File: config.mk
export PLATFORM = asap7
export DESIGN_NAME = seq_booth_mul_flat
export DESIGN_NICKNAME = d
export VERILOG_FILES = /design/src/rtl/seq_booth_mul_pkg.sv /design/src/rtl/seq_booth_mul_if.sv /design/src/rtl/seq_booth_mul_booth_encoder.sv /design/src/rtl/seq_booth_mul.sv /design/src/flat_wrapper.sv
export SDC_FILE = /design/constraint.sdc
export NUM_CORES = 1
export LEC_CHECK = 0
export BUFFER_PORTS_ARGS = -buffer_cell BUFx4_ASAP7_75t_R
export CORE_ASPECT_RATIO = 1.25
export CORE_UTILIZATION = 55
export CORNER = BC
export DETAILED_ROUTE_END_ITERATION = 10
export PLACE_DENSITY = 0.77
export SYNTH_ARGS = -nofsm -noshare
export SYNTH_HDL_FRONTEND = slang
export SYNTH_SLANG_ARGS = --single-unit
File: constraint.sdc
# times in ps, capacitances in fF
create_clock -name clk_i -period 350 [get_ports clk_i]
set_input_delay 105 -clock clk_i [delete_from_list [all_inputs] [get_ports clk_i]]
set_output_delay 105 -clock clk_i [all_outputs]
set_load 2 [all_outputs]
File: src/rtl/seq_booth_mul_pkg.sv
// Shared types and sizing helpers for the radix-4 Booth sequential multiplier.
package mul_pkg;

  typedef enum logic [1:0] {
    IDLE = 2'd0,
    CALC = 2'd1,
    DONE = 2'd2
  } state_e;

  typedef enum logic [2:0] {
    ZERO = 3'd0,
    POS1 = 3'd1,
    POS2 = 3'd2,
    NEG1 = 3'd3,
    NEG2 = 3'd4
  } booth_digit_e;

  localparam int unsigned DEFAULT_WIDTH = 8;
  localparam int unsigned CNT_W = $clog2(DEFAULT_WIDTH / 2 + 2);

  // Two guard bits on the multiplier give WIDTH/2 + 1 radix-4 digits.
  function automatic int unsigned iter_count(input int unsigned width);
    return width / 2 + 1;
  endfunction

  function automatic int unsigned cnt_width(input int unsigned width);
    return $clog2(width / 2 + 2);
  endfunction

endpackage

File: src/rtl/seq_booth_mul_if.sv
// Start/Busy/Done bundle between the requester and the multiplier.
interface seq_booth_mul_if #(parameter int WIDTH = 8);
  // Handshake: start is honoured only on an edge where busy is low; operands and
  // sign_mode are captured on that edge. done pulses for exactly one cycle when
  // product becomes valid; product then holds until the next accepted start.
  logic                 start;
  logic                 sign_mode;
  logic [WIDTH-1:0]     multiplicand;
  logic [WIDTH-1:0]     multiplier;
  logic [2*WIDTH-1:0]   product;
  logic                 busy;
  logic                 done;

  modport master (
    output start, sign_mode, multiplicand, multiplier,
    input  product, busy, done
  );

  modport slave (
    input  start, sign_mode, multiplicand, multiplier,
    output product, busy, done
  );
endinterface

File: src/rtl/seq_booth_mul_booth_encoder.sv
// Radix-4 Booth recoder: maps a multiplier bit triple to a signed digit.
module booth_encoder
  import mul_pkg::*;
(
  input  logic [2:0]   triple_i,
  output booth_digit_e digit_o
);

  always_comb begin
    digit_o = ZERO;
    unique case (triple_i)
      3'b000, 3'b111: digit_o = ZERO;
      3'b001, 3'b010: digit_o = POS1;
      3'b011:         digit_o = POS2;
      3'b100:         digit_o = NEG2;
      3'b101, 3'b110: digit_o = NEG1;
      default:        digit_o = ZERO;
    endcase
  end

endmodule

File: src/rtl/seq_booth_mul.sv
// Sequential radix-4 Booth multiplier, signed or unsigned per operation.
module seq_booth_mul
  import mul_pkg::*;
#(
  parameter int WIDTH = 8
) (
  input  logic             clk_i,
  input  logic             rst_i,
  seq_booth_mul_if.slave   bus,
  output state_e           state_o
);

  localparam int EW    = WIDTH + 2;
  localparam int HW    = WIDTH + 3;
  localparam int PW    = 2 * WIDTH;
  localparam int N     = iter_count(WIDTH);
  localparam int CW    = cnt_width(WIDTH);

  if ((WIDTH % 2) != 0 || WIDTH < 4) begin : g_bad_width
    $error("seq_booth_mul: WIDTH must be even and >= 4");
  end

  state_e          state_q, state_d;
  logic [HW-1:0]   hi_q, hi_d;
  logic [EW-1:0]   lo_q, lo_d;
  logic            qm1_q, qm1_d;
  logic [HW-1:0]   m_q, m_d;
  logic [CW-1:0]   cnt_q, cnt_d;
  logic [PW-1:0]   product_q, product_d;
  logic            busy_q, busy_d;
  logic            done_q, done_d;

  booth_digit_e    digit;
  logic [HW-1:0]   multiple;
  logic [HW-1:0]   sum;
  logic [HW-1:0]   hi_sh;
  logic [EW-1:0]   lo_sh;

  booth_encoder u_enc (
    .triple_i ({lo_q[1:0], qm1_q}),
    .digit_o  (digit)
  );

  always_comb begin
    multiple = '0;
    unique case (digit)
      ZERO:    multiple = '0;
      POS1:    multiple = m_q;
      POS2:    multiple = {m_q[HW-2:0], 1'b0};
      NEG1:    multiple = -m_q;
      NEG2:    multiple = -{m_q[HW-2:0], 1'b0};
      default: multiple = '0;
    endcase
    sum   = hi_q + multiple;
    // The multiplier bits are consumed from lo while result bits shift in above them.
    hi_sh = {{2{sum[HW-1]}}, sum[HW-1:2]};
    lo_sh = {sum[1:0], lo_q[EW-1:2]};
  end

  always_comb begin
    state_d   = state_q;
    hi_d      = hi_q;
    lo_d      = lo_q;
    qm1_d     = qm1_q;
    m_d       = m_q;
    cnt_d     = cnt_q;
    product_d = product_q;
    busy_d    = busy_q;
    done_d    = 1'b0;
    unique case (state_q)
      IDLE, DONE: begin
        state_d = IDLE;
        if (bus.start) begin
          m_d     = {{3{bus.sign_mode & bus.multiplicand[WIDTH-1]}}, bus.multiplicand};
          lo_d    = {{2{bus.sign_mode & bus.multiplier[WIDTH-1]}}, bus.multiplier};
          hi_d    = '0;
          qm1_d   = 1'b0;
          cnt_d   = '0;
          busy_d  = 1'b1;
          state_d = CALC;
        end
      end
      CALC: begin
        hi_d  = hi_sh;
        lo_d  = lo_sh;
        qm1_d = lo_q[1];
        cnt_d = cnt_q + CW'(1);
        if (cnt_q == CW'(N - 1)) begin
          product_d = {hi_sh[WIDTH-3:0], lo_sh};
          done_d    = 1'b1;
          busy_d    = 1'b0;
          state_d   = DONE;
        end
      end
      default: state_d = IDLE;
    endcase
  end

  always_ff @(posedge clk_i) begin
    if (rst_i) begin
      state_q   <= IDLE;
      hi_q      <= '0;
      lo_q      <= '0;
      qm1_q     <= 1'b0;
      m_q       <= '0;
      cnt_q     <= '0;
      product_q <= '0;
      busy_q    <= 1'b0;
      done_q    <= 1'b0;
    end else begin
      state_q   <= state_d;
      hi_q      <= hi_d;
      lo_q      <= lo_d;
      qm1_q     <= qm1_d;
      m_q       <= m_d;
      cnt_q     <= cnt_d;
      product_q <= product_d;
      busy_q    <= busy_d;
      done_q    <= done_d;
    end
  end

  assign bus.product = product_q;
  assign bus.busy    = busy_q;
  assign bus.done    = done_q;
  assign state_o     = state_q;

endmodule
File: src/flat_wrapper.sv
// flat-port wrapper written by rule: the top's interface ports become plain ports
module seq_booth_mul_flat import mul_pkg::*;
#(
  parameter int WIDTH = 8
)
  (clk_i, rst_i, state_o, bus_start, bus_sign_mode, bus_multiplicand, bus_multiplier, bus_product, bus_busy, bus_done);
  seq_booth_mul_if #(.WIDTH(WIDTH)) bus_i ();
  input  logic clk_i;
  input  logic rst_i;
  output state_e state_o;
  input wire logic [$bits(bus_i.start)-1:0] bus_start;
  input wire logic [$bits(bus_i.sign_mode)-1:0] bus_sign_mode;
  input wire logic [$bits(bus_i.multiplicand)-1:0] bus_multiplicand;
  input wire logic [$bits(bus_i.multiplier)-1:0] bus_multiplier;
  output wire logic [$bits(bus_i.product)-1:0] bus_product;
  output wire logic [$bits(bus_i.busy)-1:0] bus_busy;
  output wire logic [$bits(bus_i.done)-1:0] bus_done;
  assign bus_i.start = bus_start;
  assign bus_i.sign_mode = bus_sign_mode;
  assign bus_i.multiplicand = bus_multiplicand;
  assign bus_i.multiplier = bus_multiplier;
  assign bus_product = bus_i.product;
  assign bus_busy = bus_i.busy;
  assign bus_done = bus_i.done;
  seq_booth_mul #(.WIDTH(WIDTH)) u_core (.clk_i(clk_i), .rst_i(rst_i), .bus(bus_i), .state_o(state_o));
endmodule
==> impl_metrics.yaml, run 1 <==
critical_path:
  setup.worst_path.start: "u_core.u_enc.digit_o[0]"
  cp_slowest_cell: "DFFHQNx1"
  worstPathCellList: "INVx2, AND3x1, AO32x1, AO221x1, AOI211x1, AOI221x1, AO221x1, NAND2x2, XOR2x1, AO32x2"
  r2r_start: "u_core.u_enc.digit_o[0]"
  crit_cells: 10
  worst_ep_arrival_time_ps: 352
  cp_top_family: "compound AO/OA/AOI/OAI gates"
  end_kind: "register"
  slowest_delay_ps: 71
  path_max_fanout: 9
  ff2ff_setup_slack_ps: 33
  path_buf_inv: 1
  worstPathRequired_ps: 385
  r2r_cells: 10
  r2r_end: "u_core.hi_q[5]"
  path_class: "reg2reg"
  crit_path_end: "u_core.hi_q[5]"
  cp_common_cell: "AO221x1"
  setup.worst_path.start_class: "register"
cells_and_area:
  areaGrowthSynthToFinish_pct: 10.31
  final_nets: 449
  layout_commonest_cell: "DFFHQNx1"
  layout_common_cells: "DFFHQNx1 (55), INVx1 (47), BUFx4 (39), OA211x2 (33), NOR2x1 (25)"
  finalInstanceArea_um2: 56.47
  n_fill_cell: 504
  drive_above_1_share_pct: 41.96
  diodes: 0
logic_synthesis:
  synth_cells: 401
  yosysTopAreaCellShare_pct: 31.33
  synth_nets: 422
  netlist_area_um2: 51.19
  yosys_register_bits: 55
  ys_top_cells_by_area: "DFFHQNx1 (31%), OA211x2 (7.5%), XNOR2x2 (5.6%), NOR2x1 (4.3%), AO21x1 (4.1%)"
  yosysSeqAreaShare_pct: 31.33
  syn_area_per_cell_um2: 0.1277
  synth_area_leader_cell: "DFFHQNx1"
  synth_top_flop_cell: "DFFHQNx1"
  async_reset_ff_share_pct: 0
  synth.yosys.warnings: 1
  yosysUniqueCellTypes: 43
placement:
  port-buffer-count: 39
  routabilityCongestion: 0.5614
  hpwl_um: 705.6
  place_ws_ps: 39.05
  dpl_cell_area_um2: 55.64
sta:
  period_minus_slack_ps: 317.1
  max_freq_ghz: 3.153
  tns_ps: 0
  rsz0062_at_grt: "no"
  setup_ws_ps: 32.87
  finalSetupViolations: 0
  maxSlewHeadroom_pct: 67.36
  final-max-slew-violation-count: 0
  worstMarginPinSlew_ps: 104.4
  hold_viol: 0
  fin_skew_ps: 6.252
  post-route-period-util_pct: 90.61
clocking:
  clk_path_buf_depth: 2
  clock_latency_ps: 47
  cts_hold_buffers: 0
  cts_resized: 0
  cts_tree: "built"
  clk_pin_slew_ps: 38
  h-tree-depth: 2
  cts_made_buffers: 5
  cts.sink_count: 55
  clock-root-buffer: "BUFx2"
  postCtsSetupBuffers: 0
global_routing:
  grt_pass1_vias: 3481
  grt_overflow: 0
  grt.total_usage_pct: 8.967
  grt_max_degree: 32
  grt_first_pass_wirelength_mm: 1.581
routing:
  dr.pass1.iters: 4
  drtIter0Drc: 110
  wl_um: 981
  via_per_inst: 7.296
  route.detailed.drc: 0
  ant_nets: 0
  wl_per_cell_um: 1.935
  num_vias: 3699
flow_run:
  maxCapViolCount: 0
power_and_ir_drop:
  power_leakage_nw: 37.97
  power_mw: 0.5285
  powerDensity_nw_per_um2: 9358
  peakVddDrop_uv: 2521
floorplan:
  fp.coreArea_um2: 90.41
  num_io_pins: 40
  rows: 39
  die_h_um: 12.79
  die_area_um2: 135.9
  fp.dieW_um: 10.63
  initial_core_util_pct: 56.62
hold_path:
  hold_path_class: "reg2reg"
run_status:
  run_status: "completed"
-- routing by layer --
metal	wire, um	global-route usage (%)	vias to the layer above
M2	361	19.25	2019
M5	29	2.536	0
M1	-	-	1437
M6	0	0	0
M4	79	2.198	30
M7	0	0	-
M3	510	19.40	213
-- cells in the mapped netlist (all sizes together), types with 3 or more instances --
cell type,instances
DFFHQN,55
INV,49
OA211,33
BUF,26
NOR2,25
AO21,24
NAND2,24
XNOR2,21
AND2,20
OA21,19
AND3,18
OR2,15
AO32,9
OR3,8
OAI22,7
AND4,4
AO221,4
MAJ,4
OA22,4
OAI21,4
AOI21,3
AOI221,3
AOI22,3
OA31,3
XOR2,3
-- how the worst min path moves through the flow --
stage,from,end,slack (ps),cells past startpoint
final,u_core.bus.product[15],u_core.bus.product[15],47,2
after floorplan,u_core.qm1_q,u_core.qm1_q,47,2
after global routing,u_core.bus.product[15],u_core.bus.product[15],48,2
after detailed placement,u_core.bus.product[15],u_core.bus.product[15],44,2
after CTS,u_core.bus.product[15],u_core.bus.product[15],47,2
after global placement,u_core.bus.product[15],u_core.bus.product[15],45,2
-- report_power, final --
| part | switching [mW] | internal, mW | leakage [nW] |
|---|---|---|---|
| Sequential | 0.0173 | 0.251 | 8.99 |
| Clock | 0.0826 | 0.0284 | 0.404 |
| Combinational | 0.0748 | 0.0747 | 28.6 |
-- tightest hold or removal path, delay by kind of cell, from the launching register on --
family / cells / cell delay (ps)
AOI/OAI and AO/OA: 1 / 14
buffers and inverters: 1 / 8
DFF: 1 / 40
-- cells by family after synthesis --
family | share of synthesized area (%)
adders and majority gates | 1.424
AOI/OAI and AO/OA | 28.37
buffers and inverters | 8.972
xor gates and xnor gates | 7.662
and+or+nand+nor | 22.24
DFF | 31.33
-- registers in the layout (all words and copies together), names as in the netlist --
name / flops
u_core.bus.product: 16
u_core.m_q: 9
u_core.bus.done: 1
u_core.hi_q: 9
u_core.u_enc.digit_o: 3
u_core.bus.busy: 1
u_core.lo_q: 10
u_core.cnt_q: 3
u_core.state_o: 2
u_core.qm1_q: 1
-- through the flow --
step / std cells / util [%] / hold WS (ps)
2_1_floorplan: 401 / - / 46.71
5_1_grt: 507 / 62.46 / 48.48
6_report: 507 / 62.46 / 46.74
3_5_place_dp: 499 / 61.54 / 43.58
3_3_place_gp: 499 / 61.54 / 44.93
4_1_cts: 507 / 62.46 / 46.51
-- layout make-up --
cell class | instances | area [um2] | area share [%]
multi-input combinational | 271 | 30.56 | 54.12
sequential | 55 | 16.04 | 28.40
timing repair buffer | 46 | 4.593 | 8.133
tap | 78 | 2.274 | 4.028
inverter | 49 | 2.172 | 3.847
clock buffer | 6 | 0.4374 | 0.7746
clock inverter | 2 | 0.3937 | 0.6971
Note: power is estimated with default switching activity, not from simulation.
==> run 2, diff against run 1 <==
CELL_PAD_IN_SITES_DETAIL_PLACEMENT = 0   (was default)
CELL_PAD_IN_SITES_GLOBAL_PLACEMENT = 1   (was default)
CORE_ASPECT_RATIO = default   (was 1.25)
CORE_UTILIZATION = 47   (was 55)
PLACE_DENSITY = default   (was 0.77)
PLACE_DENSITY_LB_ADDON = 0.1   (was default)
==> run 2 against run 1 <==
Effect of this change: routed wire length rose by 2.7%; cell count fell by 0.20%; non-clock buffer count rose by 1; total power rose by 1.6%; combinational power barely moved; clock power rose by 7%; largest power group unchanged; final area fell by 0.18%; global-route usage fell by 0.81 points.
==> impl_metrics.yaml, run 2 (synthesized netlist as in run 1, its figures left out) <==
routing:
  dr.pass1.iters: 4
  ant_nets: 0
  wl_m3_um: 482
  route.detailed.drc: 0
  dr_wl_m4_um: 52
  drtIter0Drc: 65
  via_per_inst: 7.128
  wl_m2_um: 447
  num_vias: 3607
  wl_per_cell_um: 1.990
  wl_mm: 1.007
sta:
  setup_ws_ps: 34.68
  final-max-slew-violation-count: 0
  max_freq_ghz: 3.171
  hold_viol: 0
  period_minus_slack_ps: 315.3
  worstMarginPinSlew_ps: 109.9
  tns_ps: 0
  finalSetupViolations: 0
  rsz0062_at_grt: "no"
  fin_skew_ps: 5.922
  hold_ws_ps: 46.34
  maxSlewHeadroom_pct: 65.65
  post-route-period-util_pct: 90.09
critical_path:
  setup.worst_path.start: "u_core.u_enc.digit_o[0]"
  cp_common_cell: "AO221x1"
  r2r_start: "u_core.u_enc.digit_o[0]"
  path_max_fanout: 9
  end_kind: "register"
  worstPathRequired_ps: 386
  worstPathCellList: "INVx2, AND3x1, AO32x1, AO221x1, AOI211x1, AOI221x1, AO221x1, NAND2x2, XOR2x1, AO32x2"
  cp_slowest_cell: "DFFHQNx1"
  slowest_delay_ps: 67
  worst_ep_arrival_time_ps: 351
  setup.worst_path.start_class: "register"
  path_class: "reg2reg"
placement:
  placed_cells: 498
  port-buffer-count: 39
  place_ws_ps: 40.92
  hpwl_um: 717.9
  dpl_cell_area_um2: 55.67
  routabilityCongestion: 0.5359
cells_and_area:
  layout_common_cells: "DFFHQNx1 (55), INVx1 (47), BUFx4 (39), OA211x2 (33), NOR2x1 (25)"
  largest_reg_flops: 16
  areaGrowthSynthToFinish_pct: 10.11
  layout_commonest_cell: "DFFHQNx1"
  fin_cells: 506
  seq_area_um2: 16.04
  final_nets: 450
  diodes: 0
  finalInstanceArea_um2: 56.37
  n_fill_cell: 589
  multi_input_area_um2: 30.56
  drive_above_1_share_pct: 42.09
  finish.utilization_pct: 52.99
hold_path:
  hold_path_class: "reg2reg"
  hp-start: "u_core.bus.product[15]"
power_and_ir_drop:
  power_leakage_nw: 38.14
  powerDensity_nw_per_um2: 9526
  peakVddDrop_uv: 3411
  power_mw: 0.5369
floorplan:
  die_h_um: 12.44
  rows: 38
  num_io_pins: 40
  initial_core_util_pct: 48.12
  fp.coreArea_um2: 106.4
  fp.dieW_um: 12.44
  die_area_um2: 154.7
global_routing:
  grt_first_pass_wirelength_mm: 1.615
  grt_overflow: 0
  grt.total_usage_pct: 8.157
  grt_max_degree: 26
  grt_pass1_vias: 3281
clocking:
  clock-root-buffer: "BUFx2"
  clk_path_buf_depth: 2
  clock_latency_ps: 47
  h-tree-depth: 2
  cts_hold_buffers: 0
  postCtsSetupBuffers: 0
  cts.sink_count: 55
  cts_made_buffers: 5
  cts_tree: "built"
  clk_pin_slew_ps: 42
  cts_resized: 0
run_status:
  run_status: "completed"
flow_run:
  maxCapViolCount: 0
[run 2: worst max-delay path: cells and delay by family (launching register included)]
kind,cells,cell delay [ps]
buf+inv,1,25
simple gates,2,46
xor+xnor,1,18
flops,1,67
compound gates,6,144
[run 2: layout make-up]
cell class / count / area share, %
clock inverter: 3 / 0.5949
tap: 76 / 3.932
timing repair buffer: 47 / 8.303
sequential: 55 / 28.45
inverter: 49 / 3.854
multi-input combinational: 271 / 54.22
clock buffer: 5 / 0.6467
[run 2: report_power, final]
group          leakage [nW]  total, mW  switching (mW)  internal (mW)
Combinational          28.7      0.149          0.0743         0.0751
Sequential             8.99      0.268          0.0172          0.251
Clock                 0.495      0.119          0.0900         0.0292
[run 2: final timing paths]
kind | end | slack (ps) | cells past startpoint
setup / recovery | u_core.hi_q[5] | 35 | 10
hold / removal | u_core.bus.product[15] | 46 | 2
setup reg to reg | u_core.hi_q[5] | 35 | 10
hold reg to reg | u_core.bus.product[15] | 46 | 2
[run 2: per-layer routing]
| layer | vias up | part of all wire [%] | GRT usage (%) |
|---|---|---|---|
| M2 | 1985 | 44 | 20.37 |
| M5 | 0 | 2.3 | 1.987 |
| M1 | 1435 | - | - |
| M4 | 29 | 5.2 | 1.868 |
| M3 | 158 | 48 | 15.60 |
| M7 | - | 0 | 0 |
| M6 | 0 | 0 | 0 |
==> run 3, diff against run 2 <==
ABC_AREA = 1   (was default)
SLEW_MARGIN = 20   (was default)
==> run 3 against run 2 <==
Effect of this change: first-iteration DRC count decreased by 23%; largest cell class unchanged; die area rose by 0.93%; final area grew 3.4%; area after synthesis is 1.1% higher; routed wire length fell by 13%; via count is 6.4% lower; synthesized cell count increased by 6.5%; sequential power shrank 3%; maximum frequency rose by 6.8%; register-to-register slack gained 20 ps; count of clock-buffer cells in the layout increased by 2.
==> impl_metrics.yaml, run 3 <==
run_status:
  run_status: "completed"
routing:
  wl_m2_um: 396
  wl_m3_um: 400
  wl_um: 880
  wl_per_cell_um: 1.639
  via_per_inst: 6.287
  drtIter0Drc: 50
  dr_wl_m4_um: 61
  route.detailed.drc: 0
  num_vias: 3376
  dr.pass1.iters: 4
  ant_nets: 0
hold_path:
  hold_path_class: "reg2reg"
logic_synthesis:
  synth_area_leader_cell: "DFFHQNx1"
  ys_top_cells_by_count: "INVx1 (77), DFFHQNx1 (55), AND2x2 (28), NAND2x1 (28)"
  synth.yosys.warnings: 1
  netlist_area_um2: 51.76
  synth_nets: 448
  yosysSeqAreaShare_pct: 30.99
  async_reset_ff_share_pct: 0
  synth_top_flop_cell: "DFFHQNx1"
  synth_most_common_cell: "INVx1"
  yosysTopAreaCellShare_pct: 30.99
  ys_top_cells_by_area: "DFFHQNx1 (31%), INVx1 (6.5%), OAI21x1 (5.6%), AOI21x1 (5.0%), AND2x2 (4.7%)"
  yosys_register_bits: 55
  syn_area_per_cell_um2: 0.1212
  synth_cells: 427
  yosysUniqueCellTypes: 33
sta:
  post-route-period-util_pct: 84.37
  rsz0062_at_grt: "no"
  maxSlewHeadroom_pct: 73.91
  worstMarginPinSlew_ps: 83.49
  finalSetupViolations: 0
  period_minus_slack_ps: 295.3
  hold_viol: 0
  hold_ws_ps: 37.18
  fin_skew_ps: 5.231
  final-max-slew-violation-count: 0
  max_freq_ghz: 3.387
  tns_ps: 0
critical_path:
  cp_slowest_cell: "DFFHQNx1"
  setup.worst_path.start_class: "register"
  cp_top_family: "simple AND/OR/NAND/NOR gates"
  worst_ep_arrival_time_ps: 333
  slowest_delay_ps: 67
  path_max_fanout: 6
  end_kind: "register"
  path_class: "reg2reg"
  path_buf_inv: 1
  worstPathCellList: "NAND3x1, NOR2x1, NOR2x1, NAND2x1, FAx1, INVx1, NAND3x1, AOI21x1, AOI21x1, XOR2x2, AO21x1, AND2x4"
  worstPathRequired_ps: 388
global_routing:
  grt.total_usage_pct: 7.417
  grt_first_pass_wirelength_mm: 1.472
  grt_max_degree: 28
  grt_pass1_vias: 3184
  grt_overflow: 0
cells_and_area:
  layout_common_cells: "INVx1 (77), DFFHQNx1 (55), BUFx4 (39), NAND2x1 (28), AND2x2 (28)"
  layout_commonest_cell: "INVx1"
  final_nets: 481
  diodes: 0
  largest_reg_flops: 16
  n_fill_cell: 574
  drive_above_1_share_pct: 31.67
  areaGrowthSynthToFinish_pct: 12.59
clocking:
  cts_made_buffers: 5
  cts_resized: 0
  h-tree-depth: 2
  cts_hold_buffers: 0
  postCtsSetupBuffers: 0
  clock-root-buffer: "BUFx2"
  clock_latency_ps: 46
  clk_pin_slew_ps: 39
  cts.sink_count: 55
  cts_tree: "built"
  clk_path_buf_depth: 2
power_and_ir_drop:
  power_leakage_nw: 37.97
  peakVddDrop_uv: 6534
  powerDensity_nw_per_um2: 9700
placement:
  routabilityCongestion: 0.5400
  hpwl_um: 717.3
  port-buffer-count: 39
floorplan:
  fp.coreArea_um2: 106.9
  rows: 38
  num_io_pins: 40
  die_h_um: 12.49
  die_area_um2: 156.1
  fp.dieW_um: 12.49
  initial_core_util_pct: 48.40
flow_run:
  maxCapViolCount: 0
-- run 3: logic make-up after synthesis --
group	after synthesis	synth area share, %
flops	55	30.99
simple gates	130	27.07
compound gates	126	26.99
fa+ha+maj	2	0.6479
xor+xnor	13	4.085
buf+inv	101	10.23
-- run 3: path summary, 6_finish.rpt --
kind	startpoint	to	slack [ps]	cells past startpoint
worst max-delay path	u_core.u_enc.digit_o[2]	u_core.hi_q[4]	55	12
worst min-delay path	u_core.bus.product[15]	u_core.bus.product[15]	37	1
worst max register to register	u_core.u_enc.digit_o[2]	u_core.hi_q[4]	55	12
worst min register to register	u_core.bus.product[15]	u_core.bus.product[15]	37	1
-- run 3: per-stage QoR --
step	worst slack (ps)	total power, mW	area (um2)	instances	utilization, %
finish	54.71	0.5653	58.28	537	54.50
global route	40.78	0.5835	58.28	537	54.50
CTS	53.96	0.5695	58.28	537	54.50
detailed placement	56.42	0.4085	56.89	529	53.20
global placement	61.12	0.4079	56.89	529	53.20
floorplan	77.77	0.3916	51.76	427	-
-- run 3: where the power goes --
part           total, mW  internal [mW]  leakage [nW]  switching, mW
Combinational      0.139         0.0593          27.9         0.0798
Sequential         0.260          0.249          9.00         0.0110
Clock              0.166         0.0817          1.02         0.0847
-- run 3: area by class of cell --
type	count	area, um2	area share, %
multi-input cells	271	30.43	52.21
flip-flops and latches	55	16.04	27.52
repair buffers	43	4.389	7.531
inverters	84	3.820	6.555
well taps	76	2.216	3.803
clock buffers	7	1.035	1.776
clock inverters	1	0.3499	0.6004
-- run 3: per-layer routing --
layer	up-vias	part of all wire, %	global-route usage [%]
M4	27	6.9	2.644
M3	122	45	13.60
M7	-	0	0
M1	1442	-	-
M2	1785	45	18.56
M6	0	0	0
M5	0	2.4	1.516
-- run 3: worst reg2reg max path: stages (launching register included) --
cell and delay [ps]:
DFFHQNx1 67, NAND3x1 47, NOR2x1 16, NOR2x1 10, NAND2x1 13, FAx1 20, INVx1 13, NAND3x1 19
AOI21x1 13, AOI21x1 15, XOR2x2 27, AO21x1 14, AND2x4 14
